--- src/rtl/video_pattern_pkg.sv ---
// video_pattern_pkg: pattern codes, colour-bar table and pipeline latency shared
// by the video pattern generator blocks.
package video_pattern_pkg;

  localparam logic [2:0] PATTERN_BARS    = 3'd0;
  localparam logic [2:0] PATTERN_GRAY    = 3'd1;
  localparam logic [2:0] PATTERN_CHECKER = 3'd2;
  localparam logic [2:0] PATTERN_MOVING  = 3'd3;
  localparam logic [2:0] PATTERN_SOLID   = 3'd4;

  localparam int PATTERN_LATENCY = 2;

  // {r,g,b} full-scale flags; index 0 is the leftmost bar.
  localparam logic [2:0] BAR_RGB [8] = '{
    3'b111, 3'b110, 3'b011, 3'b010, 3'b101, 3'b100, 3'b001, 3'b000
  };

endpackage

--- src/rtl/pattern_strobe_delay.sv ---
// pattern_strobe_delay: fixed-depth shift register that keeps raster strobes
// aligned with a pipelined pixel path.
module pattern_strobe_delay #(
  parameter int WIDTH  = 5,
  parameter int STAGES = 2
) (
  input  logic             clock,
  input  logic             reset,
  input  logic [WIDTH-1:0] i_strobes,
  output logic [WIDTH-1:0] o_strobes
);

  logic [WIDTH-1:0] r_pipe [STAGES];

  always_ff @(posedge clock or negedge reset) begin
    if (!reset) begin
      for (int i = 0; i < STAGES; i++) r_pipe[i] <= '0;
    end else begin
      r_pipe[0] <= i_strobes;
      for (int i = 1; i < STAGES; i++) r_pipe[i] <= r_pipe[i-1];
    end
  end

  assign o_strobes = r_pipe[STAGES-1];

endmodule

--- src/rtl/video_pattern_generator.sv ---
// video_pattern_generator: five-pattern RGB test source, two clocks from raster
// strobes to pixels. Define PATTERN_AUTO_CYCLE_EN to step patterns every 64 frames.
module video_pattern_generator
  import video_pattern_pkg::*;
#(
  parameter int H_ACTIVE     = 1280,
  parameter int V_ACTIVE     = 720,
  parameter int H_POS_WIDTH  = 12,
  parameter int V_POS_WIDTH  = 11,
  parameter int COLOR_DEPTH  = 8,
  parameter int CHECKER_LOG2 = 5,
  parameter int MOVE_STEP    = 4
) (
  input  logic                     clock,
  input  logic                     reset,
  input  logic [2:0]               patternSelect,
  input  logic [3*COLOR_DEPTH-1:0] solidColor,
  input  logic                     dataEnable,
  input  logic                     hSync,
  input  logic                     vSync,
  input  logic [H_POS_WIDTH-1:0]   hPos,
  input  logic [V_POS_WIDTH-1:0]   vPos,
  input  logic                     activeVideoGuardBand,
  input  logic                     activeVideoPreamble,
  output logic [COLOR_DEPTH-1:0]   r,
  output logic [COLOR_DEPTH-1:0]   g,
  output logic [COLOR_DEPTH-1:0]   b,
  output logic                     dataEnableDelayed,
  output logic                     hSyncDelayed,
  output logic                     vSyncDelayed,
  output logic                     activeVideoGuardBandDelayed,
  output logic                     activeVideoPreambleDelayed,
  output logic [2:0]               activePattern
);

  // Streaming interface without backpressure: every clock carries one raster
  // sample in, and the matching pixel plus strobes leave PATTERN_LATENCY clocks later.
  localparam int BAR_WIDTH = H_ACTIVE / 8;
  localparam int BAR_CNT_W = $clog2(BAR_WIDTH + 1);
  localparam int ACC_W     = $clog2(H_ACTIVE + 2**COLOR_DEPTH) + 1;
  localparam int XW        = H_POS_WIDTH + 2;
  localparam int RGB_W     = 3 * COLOR_DEPTH;

  logic                   r_vsync_prev;
  logic                   w_frame_edge;
  logic [2:0]             r_pattern;
  logic [RGB_W-1:0]       r_solid;
  logic [XW-1:0]          r_bar_x;
  logic [XW-1:0]          w_bar_x_step;
  logic [XW-1:0]          w_bar_x_next;
  logic [BAR_CNT_W-1:0]   r_bar_pixel;
  logic [2:0]             r_bar_index;
  logic [ACC_W-1:0]       r_acc;
  logic [ACC_W-1:0]       w_acc_sum;
  logic [COLOR_DEPTH-1:0] r_level;
  logic [2:0]             w_bar_bits;
  logic                   w_checker;
  logic                   w_in_bar;
  logic [XW-1:0]          w_hpos_ext;
  logic [RGB_W-1:0]       w_rgb;
  logic [RGB_W-1:0]       r_rgb_s1;
  logic [RGB_W-1:0]       r_rgb_s2;
  logic [2:0]             r_pat_s1;
  logic [2:0]             r_pat_s2;
  logic [4:0]             w_strobes_d;
  logic                   w_unused_vpos;

  assign w_frame_edge  = vSync & ~r_vsync_prev;
  assign w_bar_x_step  = r_bar_x + XW'(MOVE_STEP);
  assign w_bar_x_next  = (w_bar_x_step >= XW'(H_ACTIVE)) ? w_bar_x_step - XW'(H_ACTIVE)
                                                         : w_bar_x_step;
  assign w_unused_vpos = ^vPos;

`ifdef PATTERN_AUTO_CYCLE_EN
  // Frame counter doubles as the auto-cycle divider; r_loaded marks reset release.
  logic       r_loaded;
  logic [7:0] r_frame_count;

  always_ff @(posedge clock or negedge reset) begin
    if (!reset) begin
      r_loaded      <= 1'b0;
      r_frame_count <= '0;
    end else begin
      r_loaded <= 1'b1;
      if (w_frame_edge) r_frame_count <= r_frame_count + 8'd1;
    end
  end
`endif

  always_ff @(posedge clock or negedge reset) begin
    if (!reset) begin
      r_vsync_prev <= 1'b0;
      r_pattern    <= PATTERN_BARS;
      r_solid      <= '0;
      r_bar_x      <= '0;
    end else begin
      r_vsync_prev <= vSync;
      if (w_frame_edge) begin
        r_solid <= solidColor;
        r_bar_x <= w_bar_x_next;
      end
`ifdef PATTERN_AUTO_CYCLE_EN
      if (!r_loaded) begin
        r_pattern <= patternSelect;
      end else if (w_frame_edge && r_frame_count[5:0] == 6'd63) begin
        r_pattern <= (r_pattern >= PATTERN_SOLID) ? PATTERN_BARS : r_pattern + 3'd1;
      end
`else
      if (w_frame_edge) r_pattern <= patternSelect;
`endif
    end
  end

  // Bar and ramp counters hold the value for the pixel currently on the inputs.
  assign w_acc_sum = r_acc + ACC_W'(2**COLOR_DEPTH);

  always_ff @(posedge clock or negedge reset) begin
    if (!reset) begin
      r_bar_pixel <= '0;
      r_bar_index <= '0;
      r_acc       <= '0;
      r_level     <= '0;
    end else if (!dataEnable) begin
      r_bar_pixel <= '0;
      r_bar_index <= '0;
      r_acc       <= '0;
      r_level     <= '0;
    end else begin
      if (r_bar_pixel == BAR_CNT_W'(BAR_WIDTH - 1)) begin
        r_bar_pixel <= '0;
        if (r_bar_index != 3'd7) r_bar_index <= r_bar_index + 3'd1;
      end else begin
        r_bar_pixel <= r_bar_pixel + BAR_CNT_W'(1);
      end
      if (w_acc_sum >= ACC_W'(H_ACTIVE)) begin
        r_acc <= w_acc_sum - ACC_W'(H_ACTIVE);
        if (r_level != '1) r_level <= r_level + COLOR_DEPTH'(1);
      end else begin
        r_acc <= w_acc_sum;
      end
    end
  end

  assign w_bar_bits = BAR_RGB[r_bar_index];
  assign w_checker  = hPos[CHECKER_LOG2] ^ vPos[CHECKER_LOG2];
  assign w_hpos_ext = XW'(hPos);
  assign w_in_bar   = (w_hpos_ext >= r_bar_x) && (w_hpos_ext < r_bar_x + XW'(BAR_WIDTH));

  always_comb begin
    w_rgb = '0;
    case (r_pattern)
      PATTERN_BARS:    w_rgb = {{COLOR_DEPTH{w_bar_bits[2]}},
                                {COLOR_DEPTH{w_bar_bits[1]}},
                                {COLOR_DEPTH{w_bar_bits[0]}}};
      PATTERN_GRAY:    w_rgb = {3{r_level}};
      PATTERN_CHECKER: w_rgb = {RGB_W{w_checker}};
      PATTERN_MOVING:  w_rgb = {RGB_W{w_in_bar}};
      PATTERN_SOLID:   w_rgb = r_solid;
      default:         w_rgb = '0;
    endcase
  end

  always_ff @(posedge clock or negedge reset) begin
    if (!reset) begin
      r_rgb_s1 <= '0;
      r_rgb_s2 <= '0;
      r_pat_s1 <= '0;
      r_pat_s2 <= '0;
    end else begin
      r_rgb_s1 <= dataEnable ? w_rgb : '0;
      r_rgb_s2 <= r_rgb_s1;
      r_pat_s1 <= r_pattern;
      r_pat_s2 <= r_pat_s1;
    end
  end

  pattern_strobe_delay #(
    .WIDTH (5),
    .STAGES(PATTERN_LATENCY)
  ) u_strobe_delay (
    .clock    (clock),
    .reset    (reset),
    .i_strobes({dataEnable, hSync, vSync, activeVideoGuardBand, activeVideoPreamble}),
    .o_strobes(w_strobes_d)
  );

  assign {dataEnableDelayed, hSyncDelayed, vSyncDelayed,
          activeVideoGuardBandDelayed, activeVideoPreambleDelayed} = w_strobes_d;

  assign r             = r_rgb_s2[RGB_W-1 -: COLOR_DEPTH];
  assign g             = r_rgb_s2[2*COLOR_DEPTH-1 -: COLOR_DEPTH];
  assign b             = r_rgb_s2[COLOR_DEPTH-1:0];
  assign activePattern = r_pat_s2;

endmodule

--- config.mk ---
export PLATFORM = asap7
export DESIGN_NAME = video_pattern_generator
export DESIGN_NICKNAME = d
export VERILOG_FILES = /design/src/rtl/video_pattern_pkg.sv /design/src/rtl/pattern_strobe_delay.sv /design/src/rtl/video_pattern_generator.sv
export SDC_FILE = /design/constraint.sdc
export NUM_CORES = 1
export LEC_CHECK = 0
export BUFFER_PORTS_ARGS = -buffer_cell BUFx2_ASAP7_75t_R
export CAP_MARGIN = 5
export CELL_PAD_IN_SITES_DETAIL_PLACEMENT = 0
export CELL_PAD_IN_SITES_GLOBAL_PLACEMENT = 1
export CORE_MARGIN = 2.5
export CORE_UTILIZATION = 43
export CORNER = BC
export CTS_CLUSTER_DIAMETER = 10
export DETAILED_ROUTE_END_ITERATION = 8
export GPL_TIMING_DRIVEN = 0
export PLACE_DENSITY = 0.81
export SYNTH_ARGS = -nofsm -noshare
export SYNTH_HDL_FRONTEND = slang
export SYNTH_SLANG_ARGS = --single-unit
--- constraint.sdc ---
# times in ps, capacitances in fF
create_clock -name clock -period 210 [get_ports clock]
set_input_delay 42 -clock clock [delete_from_list [all_inputs] [get_ports clock]]
set_output_delay 42 -clock clock [all_outputs]
set_load 0.5 [all_outputs]
==> results.json, run 1 <==
{
  "status": "finished, violations left",
  "violations": "negative setup slack",
  "cpMaxStageDelayCell": "DFFASRHQNx1",
  "post-route-min-period_ps": 227,
  "grt_pass1_vias": 5622,
  "dieWidth_um": 19.8,
  "final_layout_size_suffix_gt1_share_pct": 34.7,
  "syn-instance-count": 625,
  "synth_xor_area_share_pct": 3.28,
  "worst_pin_slew_ps": 94.1,
  "final.setup_skew_ps": 7.40,
  "fin_total_pwr_uw": 3590,
  "worst_ep_arrival_time_ps": 283,
  "ys_seq_area_share_pct": 50.7,
  "tritoncts": "done",
  "dieHeight_um": 19.8,
  "yosys_most_used_dff": "DFFASRHQNx1",
  "avgViaCountPerCell": 6.03,
  "vias": 6296,
  "rsz0062_at_grt": "true",
  "reg2reg_to": "r_bar_x[9]",
  "avgRoutedWirePerCell_um": 1.77,
  "start_kind": "register",
  "syn_avg_cell_area_sq_um": 0.151,
  "coreArea_sq_um": 215,
  "insertion_delay_ps": 65,
  "yosys.area.top_type_share_pct": 50.7,
  "hold_class": "in -> reg",
  "irDropWorstVdd_mv": 10.5,
  "cts.sinks": 126,
  "hold_viol_final": 0,
  "dr.pass1.iters": 4,
  "place_inst": 936,
  "setup_ws_ps": -17.3,
  "crit_type": "reg -> reg",
  "path_max_fanout": 5,
  "reg2reg_setup_slack_ps": -17,
  "drc": 0,
  "fin_tns_setup_ps": -329,
  "nets": 980,
  "relSlewSlack_pct": 70.6,
  "crit_chain": "BUFx6f -> OR4x1 -> OR5x1 -> OA31x2 -> OR3x1 -> AO21x1 -> XOR2x1",
  "dp_hpwl_mm": 1.37,
  "async_reset_ff_share_pct": 100,
  "yosysUniqueCellTypes": 39,
  "post-place-ws_ps": -23.4,
  "route.m4.wl_um": 163,
  "m3_length_um": 910,
  "cp.required_ps": 265,
  "syn_area_sq_um": 94.2,
  "grt_pass1_wl_mm": 2.85,
  "drv_slew": 0,
  "fillers": 1156,
  "period_share_pct": 108,
  "start_util_pct": 43.8,
  "power_density_mw_per_mm2": 29600,
  "antenna_cells": 0,
  "io_pins": 89,
  "setup_violations": 27,
  "drt-initial-drc-count": 161,
  "synth_comb_area_leader": "compound AO/OA/AOI/OAI gates",
  "ant_nets": 0,
  "fmax_ghz": 4.40,
  "gp_congestion": 0.537,
  "grt-ovfl-total": 0,
  "r2r_start": "r_bar_x[7]",
  "path_clk_slew_ps": 13,
  "hold_ws_ps": 1.80,
  "rows": 54,
  "root_buffer": "BUFx4",
  "critPathBufInv": 1,
  "cts_buffer_depth": 2,
  "grt_util_all_layers_pct": 5.65,
  "syn2layout_area_growth_pct": 28.5,
  "wirelength_mm": 1.84,
  "cp-end-kind": "register",
  "cp_top_family": "simple AND/OR/NAND/NOR gates",
  "wl_m2_um": 701,
  "highest_layer": "M5",
  "cp-startpoint": "r_bar_x[7]",
  "crit_path_max_incr_delay_ps": 45,
  "io_buffers": 76,
  "path_depth": 7,
  "yosys-top-cells-area": "DFFASRHQNx1, NOR2x1, AOI221x1",
  "ys_ff_latch": 126,
  "leakage_uw": 0.0580,
  "final_cells": 1044,
  "cts-buffers-inserted": 17,
  "ff2ff_path_depth": 7,
  "dieArea_sq_um": 392,
  "synth_adder_area_share_pct": 0.279,
  "crit_end": "r_bar_x[9]",
  "synthSimpleGateAreaFrac_pct": 18.5,
  "htreeDepth": 4,
  "yosys.area.top_type": "DFFASRHQNx1",
  "maxCapViolCount": 0,
  "synth_compound_area_share_pct": 19.3,
  "yosys_warnings": 1,
  "grt_max_degree": 58
}
## per-layer routing
layer / vias to the layer above / track usage (%)
M5: 0 / 1.75
M3: 270 / 11.4
M4: 48 / 2.26
M1: 2537 / -
M6: 0 / 0
M2: 3441 / 12.1
M7: - / 0
## worst register-to-register path, stage delays in order, from the launching register on
cell	delay, ps
DFFASRHQNx1	45
BUFx6f	18
OR4x1	31
OR5x1	37
OA31x2	29
OR3x1	23
AO21x1	18
XOR2x1	18
## power breakdown
group | internal [uW] | switching, uW
Clock | 609 | 402
Sequential | 911 | 98.9
Combinational | 820 | 745
Total | 2340 | 1250
## cell type report
type	count	area, sq um	area share [%]
timing repair buffer	154	12.4	10.2
sequential	126	47.8	39.4
multi-input combinational	360	39.0	32.2
tie	126	5.51	4.55
inverter	107	4.69	3.88
tap	108	3.15	2.60
clock inverter	10	1.12	0.927
clock buffer	22	4.36	3.60
buffer	31	3.18	2.62
## timing repair
action	CTS	global route
hold endpoints to repair	51	4
cloned	3	1
pin swaps	24	8
endpoints found under the setup margin	29	28
hold buffers	37	4
setup buffers	25	6
gates resized for setup	8	3
## synthesized netlist by cell type (3+ instances only)
master / instances
OAI21x1: 9
AND4x1: 3
AO32x1: 3
BUFx3: 4
OA211x2: 22
OR3x1: 29
NAND2x1: 14
NOR2x1: 70
AO21x1: 50
AO22x1: 3
AND3x1: 15
XOR2x2: 3
OR2x2: 13
AOI221x1: 26
OA22x2: 3
BUFx4f: 3
OA21x2: 20
BUFx6f: 5
AOI21x1: 8
BUFx2: 19
DFFASRHQNx1: 126
OR4x1: 11
XNOR2x2: 13
NAND3x1: 3
AND2x2: 27
INVx1: 106
## layout by cell type, fill, tap and decap left out, types with 4 or more instances in the layout
cell	instances
INVx5	4
NOR2x1	69
NAND2x1	14
BUFx10	16
AO21x1	50
OAI21x1	9
OR4x1	11
AND3x1	15
AOI221x1	26
AND2x2	27
OA211x2	22
XNOR2x2	13
OR2x2	13
DFFASRHQNx1	126
OA21x2	20
INVx1	106
TIEHIx1	126
BUFx3	36
AOI21x1	8
BUFx2	134
OR3x1	29
BUFx6f	11
## state kept, by name, summed over array words and instances, names as in the netlist, 4 cells and up
name and count:
r_rgb_s1 24, r_rgb_s2 24, r_solid 24, r_bar_x 12, r_bar_pixel 8, r_level 8, u_strobe_delay.o_strobes 5, u_strobe_delay.r_pipe 5
r_acc 4
## metrics by stage
step                      area (sq um)  utilization (%)
after floorplan                   99.8                -
after global placement             109             50.5
after detailed placement           109             50.8
after CTS                          120             55.9
after global routing               121             56.3
final                              121             56.3
## logic make-up after synthesis
group / count (synthesis)
AOI/OAI and AO/OA: 148
and+or+nand+nor: 191
xor gates and xnor gates: 19
buffers and inverters: 138
DFF: 126
adders and majority gates: 2
other: 1
## worst min path at each step
stage | cells after the start | end | from | slack [ps]
after global routing | 3 | r_solid[19] | solidColor[19] | 0.4
after CTS | 3 | u_strobe_delay.r_pipe[5] | activeVideoPreamble | 0.6
after detailed placement | 1 | r_rgb_s2[11] | r_rgb_s1[11] | 31
after floorplan | 0 | activePattern[0] | reset | 25
final | 3 | r_solid[19] | solidColor[19] | 2
after global placement | 1 | r_rgb_s2[16] | r_rgb_s1[16] | 31
Power figures use the tool's default switching activity.
==> run 2, diff against run 1 <==
--- a/config.mk
+++ b/config.mk
@@ -5,6 +5,7 @@
 export SDC_FILE = /design/constraint.sdc
 export NUM_CORES = 1
 export LEC_CHECK = 0
+export ABC_CLOCK_PERIOD_IN_PS = 210
 export BUFFER_PORTS_ARGS = -buffer_cell BUFx2_ASAP7_75t_R
 export CAP_MARGIN = 5
 export CELL_PAD_IN_SITES_DETAIL_PLACEMENT = 0
@@ -15,6 +16,7 @@
 export CTS_CLUSTER_DIAMETER = 10
 export DETAILED_ROUTE_END_ITERATION = 8
 export GPL_TIMING_DRIVEN = 0
+export HOLD_SLACK_MARGIN = 5.0
 export PLACE_DENSITY = 0.81
 export SYNTH_ARGS = -nofsm -noshare
 export SYNTH_HDL_FRONTEND = slang
==> results.json, run 2 (same netlist as run 1, synthesis figures left out) <==
{
  "setup_ws_ps": -16.1,
  "wirelength_mm": 1.86,
  "period_share_pct": 108,
  "cp.required_ps": 265,
  "vias": 6392,
  "antenna_cells": 0,
  "fin_tns_setup_ps": -305,
  "ant_nets": 0,
  "cpMaxStageDelayCell": "DFFASRHQNx1",
  "crit_type": "reg -> reg",
  "path_max_fanout": 5,
  "crit_chain": "BUFx6f -> OR4x1 -> OR5x1 -> OA31x2 -> OR3x1 -> AO21x1 -> XOR2x1",
  "path_clk_slew_ps": 12,
  "cts-buffers-inserted": 17,
  "top_regs": "r_rgb_s1: 24 flops, r_rgb_s2: 24 flops, r_solid: 24 flops",
  "grt_pass1_wl_mm": 2.89,
  "insertion_delay_ps": 65,
  "grt-ovfl-total": 0,
  "rows": 54,
  "layout_commonest_cell": "BUFx2",
  "fmax_ghz": 4.42,
  "io_pins": 89,
  "start_util_pct": 43.8,
  "syn2layout_area_growth_pct": 30.4,
  "relSlewSlack_pct": 69.0,
  "root_buffer": "BUFx4",
  "crit_path_max_incr_delay_ps": 45,
  "tritoncts": "done",
  "post-route-min-period_ps": 226,
  "nets": 1004,
  "hold_viol_final": 0,
  "layout_common_cells": "BUFx2, DFFASRHQNx1, TIEHIx1, INVx1, NOR2x1",
  "worst_ep_arrival_time_ps": 281,
  "power_density_mw_per_mm2": 29300,
  "htreeDepth": 4,
  "gp_congestion": 0.537,
  "fin_total_pwr_uw": 3600,
  "final_layout_size_suffix_gt1_share_pct": 36.4,
  "cts_buffer_depth": 2,
  "hold_class": "in -> reg",
  "irDropWorstVdd_mv": 10.6,
  "post-place-ws_ps": -23.4,
  "start_kind": "register",
  "io_buffers": 76,
  "maxCapViolCount": 0,
  "drt-initial-drc-count": 161,
  "final.setup_skew_ps": 7.40,
  "rsz0062_at_grt": "true",
  "dieWidth_um": 19.8,
  "grt_util_all_layers_pct": 5.70,
  "avgRoutedWirePerCell_um": 1.74,
  "grt_pass1_vias": 5731,
  "setup_violations": 27,
  "grt_max_degree": 58,
  "cts.sinks": 126,
  "dieHeight_um": 19.8,
  "drc": 0,
  "dr.pass1.iters": 4,
  "drv_slew": 0,
  "avgViaCountPerCell": 5.99,
  "leakage_uw": 0.0591,
  "coreArea_sq_um": 215,
  "worst_pin_slew_ps": 99.2,
  "status": "finished, violations left",
  "cp-end-kind": "register",
  "fillers": 1142,
  "violations": "negative setup slack",
  "dieArea_sq_um": 392,
  "fin_util_pct": 57.2,
  "dp_hpwl_mm": 1.37
}
[run 2: cell count changes in the layout (fill, tap and decap cells not counted), sizes merged]
cell,delta
BUF,+24
[run 2: metrics by stage]
step | cell area (sq um) | cells | hold slack (ps)
finish | 123 | 1068 | 7.04
global route | 123 | 1068 | 5.69
CTS | 122 | 1054 | 5.27
detailed placement | 109 | 936 | 31.1
global placement | 109 | 934 | 31.0
floorplan | 99.8 | 750 | 25.1
[run 2: worst paths after layout]
kind                               startpoint           end  slack (ps)  depth (start not counted)
min in group asynchronous               reset   r_rgb_s1[1]          15                          4
worst max register to register     r_bar_x[7]    r_bar_x[9]         -16                          7
worst min-delay path            solidColor[7]    r_solid[7]           7                          3
worst max-delay path               r_bar_x[7]    r_bar_x[9]         -16                          7
worst min register to register   r_rgb_s1[10]  r_rgb_s2[10]          27                          1
max in group asynchronous               reset    r_level[2]         154                          4
[run 2: layer usage]
metal / vias to the layer above / part of all wire [%] / routed length, um / global-route usage, %
M2: 3524 / 38 / 700 / 12.2
M5: 0 / 3.8 / 71 / 1.77
M1: 2585 / - / - / -
M6: 0 / 0 / 0 / 0
M3: 240 / 50 / 921 / 11.6
M7: - / 0 / 0 / 0
M4: 43 / 8.7 / 162 / 2.28
[run 2: final cells by class]
class                      count  area [sq um]  share of cell area [%]
clock inverter                10          1.12                   0.914
multi-input combinational    360          39.0                    31.7
tap                          108          3.15                    2.56
sequential                   126          47.8                    38.9
tie                          126          5.51                    4.49
clock buffer                  22          4.36                    3.55
inverter                     107          4.69                    3.82
buffer                        31          3.18                    2.59
timing repair buffer         178          14.1                    11.5
[run 2: report_power, final]
group	switching, uW	leakage, uW	total, uW	internal [uW]
combinational	746	0.0404	1570	828
clock	403	0.00482	1010	609
sequential	98.7	0.0139	1010	911
total	1250	0.0591	3600	2350
[run 2: repair_timing]
action | in CTS | in global routing
resized for setup | 8 | 3
setup buffers | 25 | 6
pin swaps | 24 | 6
gates cloned | 3 | 1
hold buffers | 58 | 7
hold endpoints to repair | 54 | 7
endpoints found under the setup margin | 29 | 28
[run 2: worst max-delay path: cells and delay by family, from the launching register on]
| family | cells | cell delay (ps) |
|---|---|---|
| buf+inv | 1 | 18 |
| compound gates | 2 | 47 |
| simple gates | 3 | 89 |
| flops | 1 | 45 |
| xor+xnor | 1 | 18 |
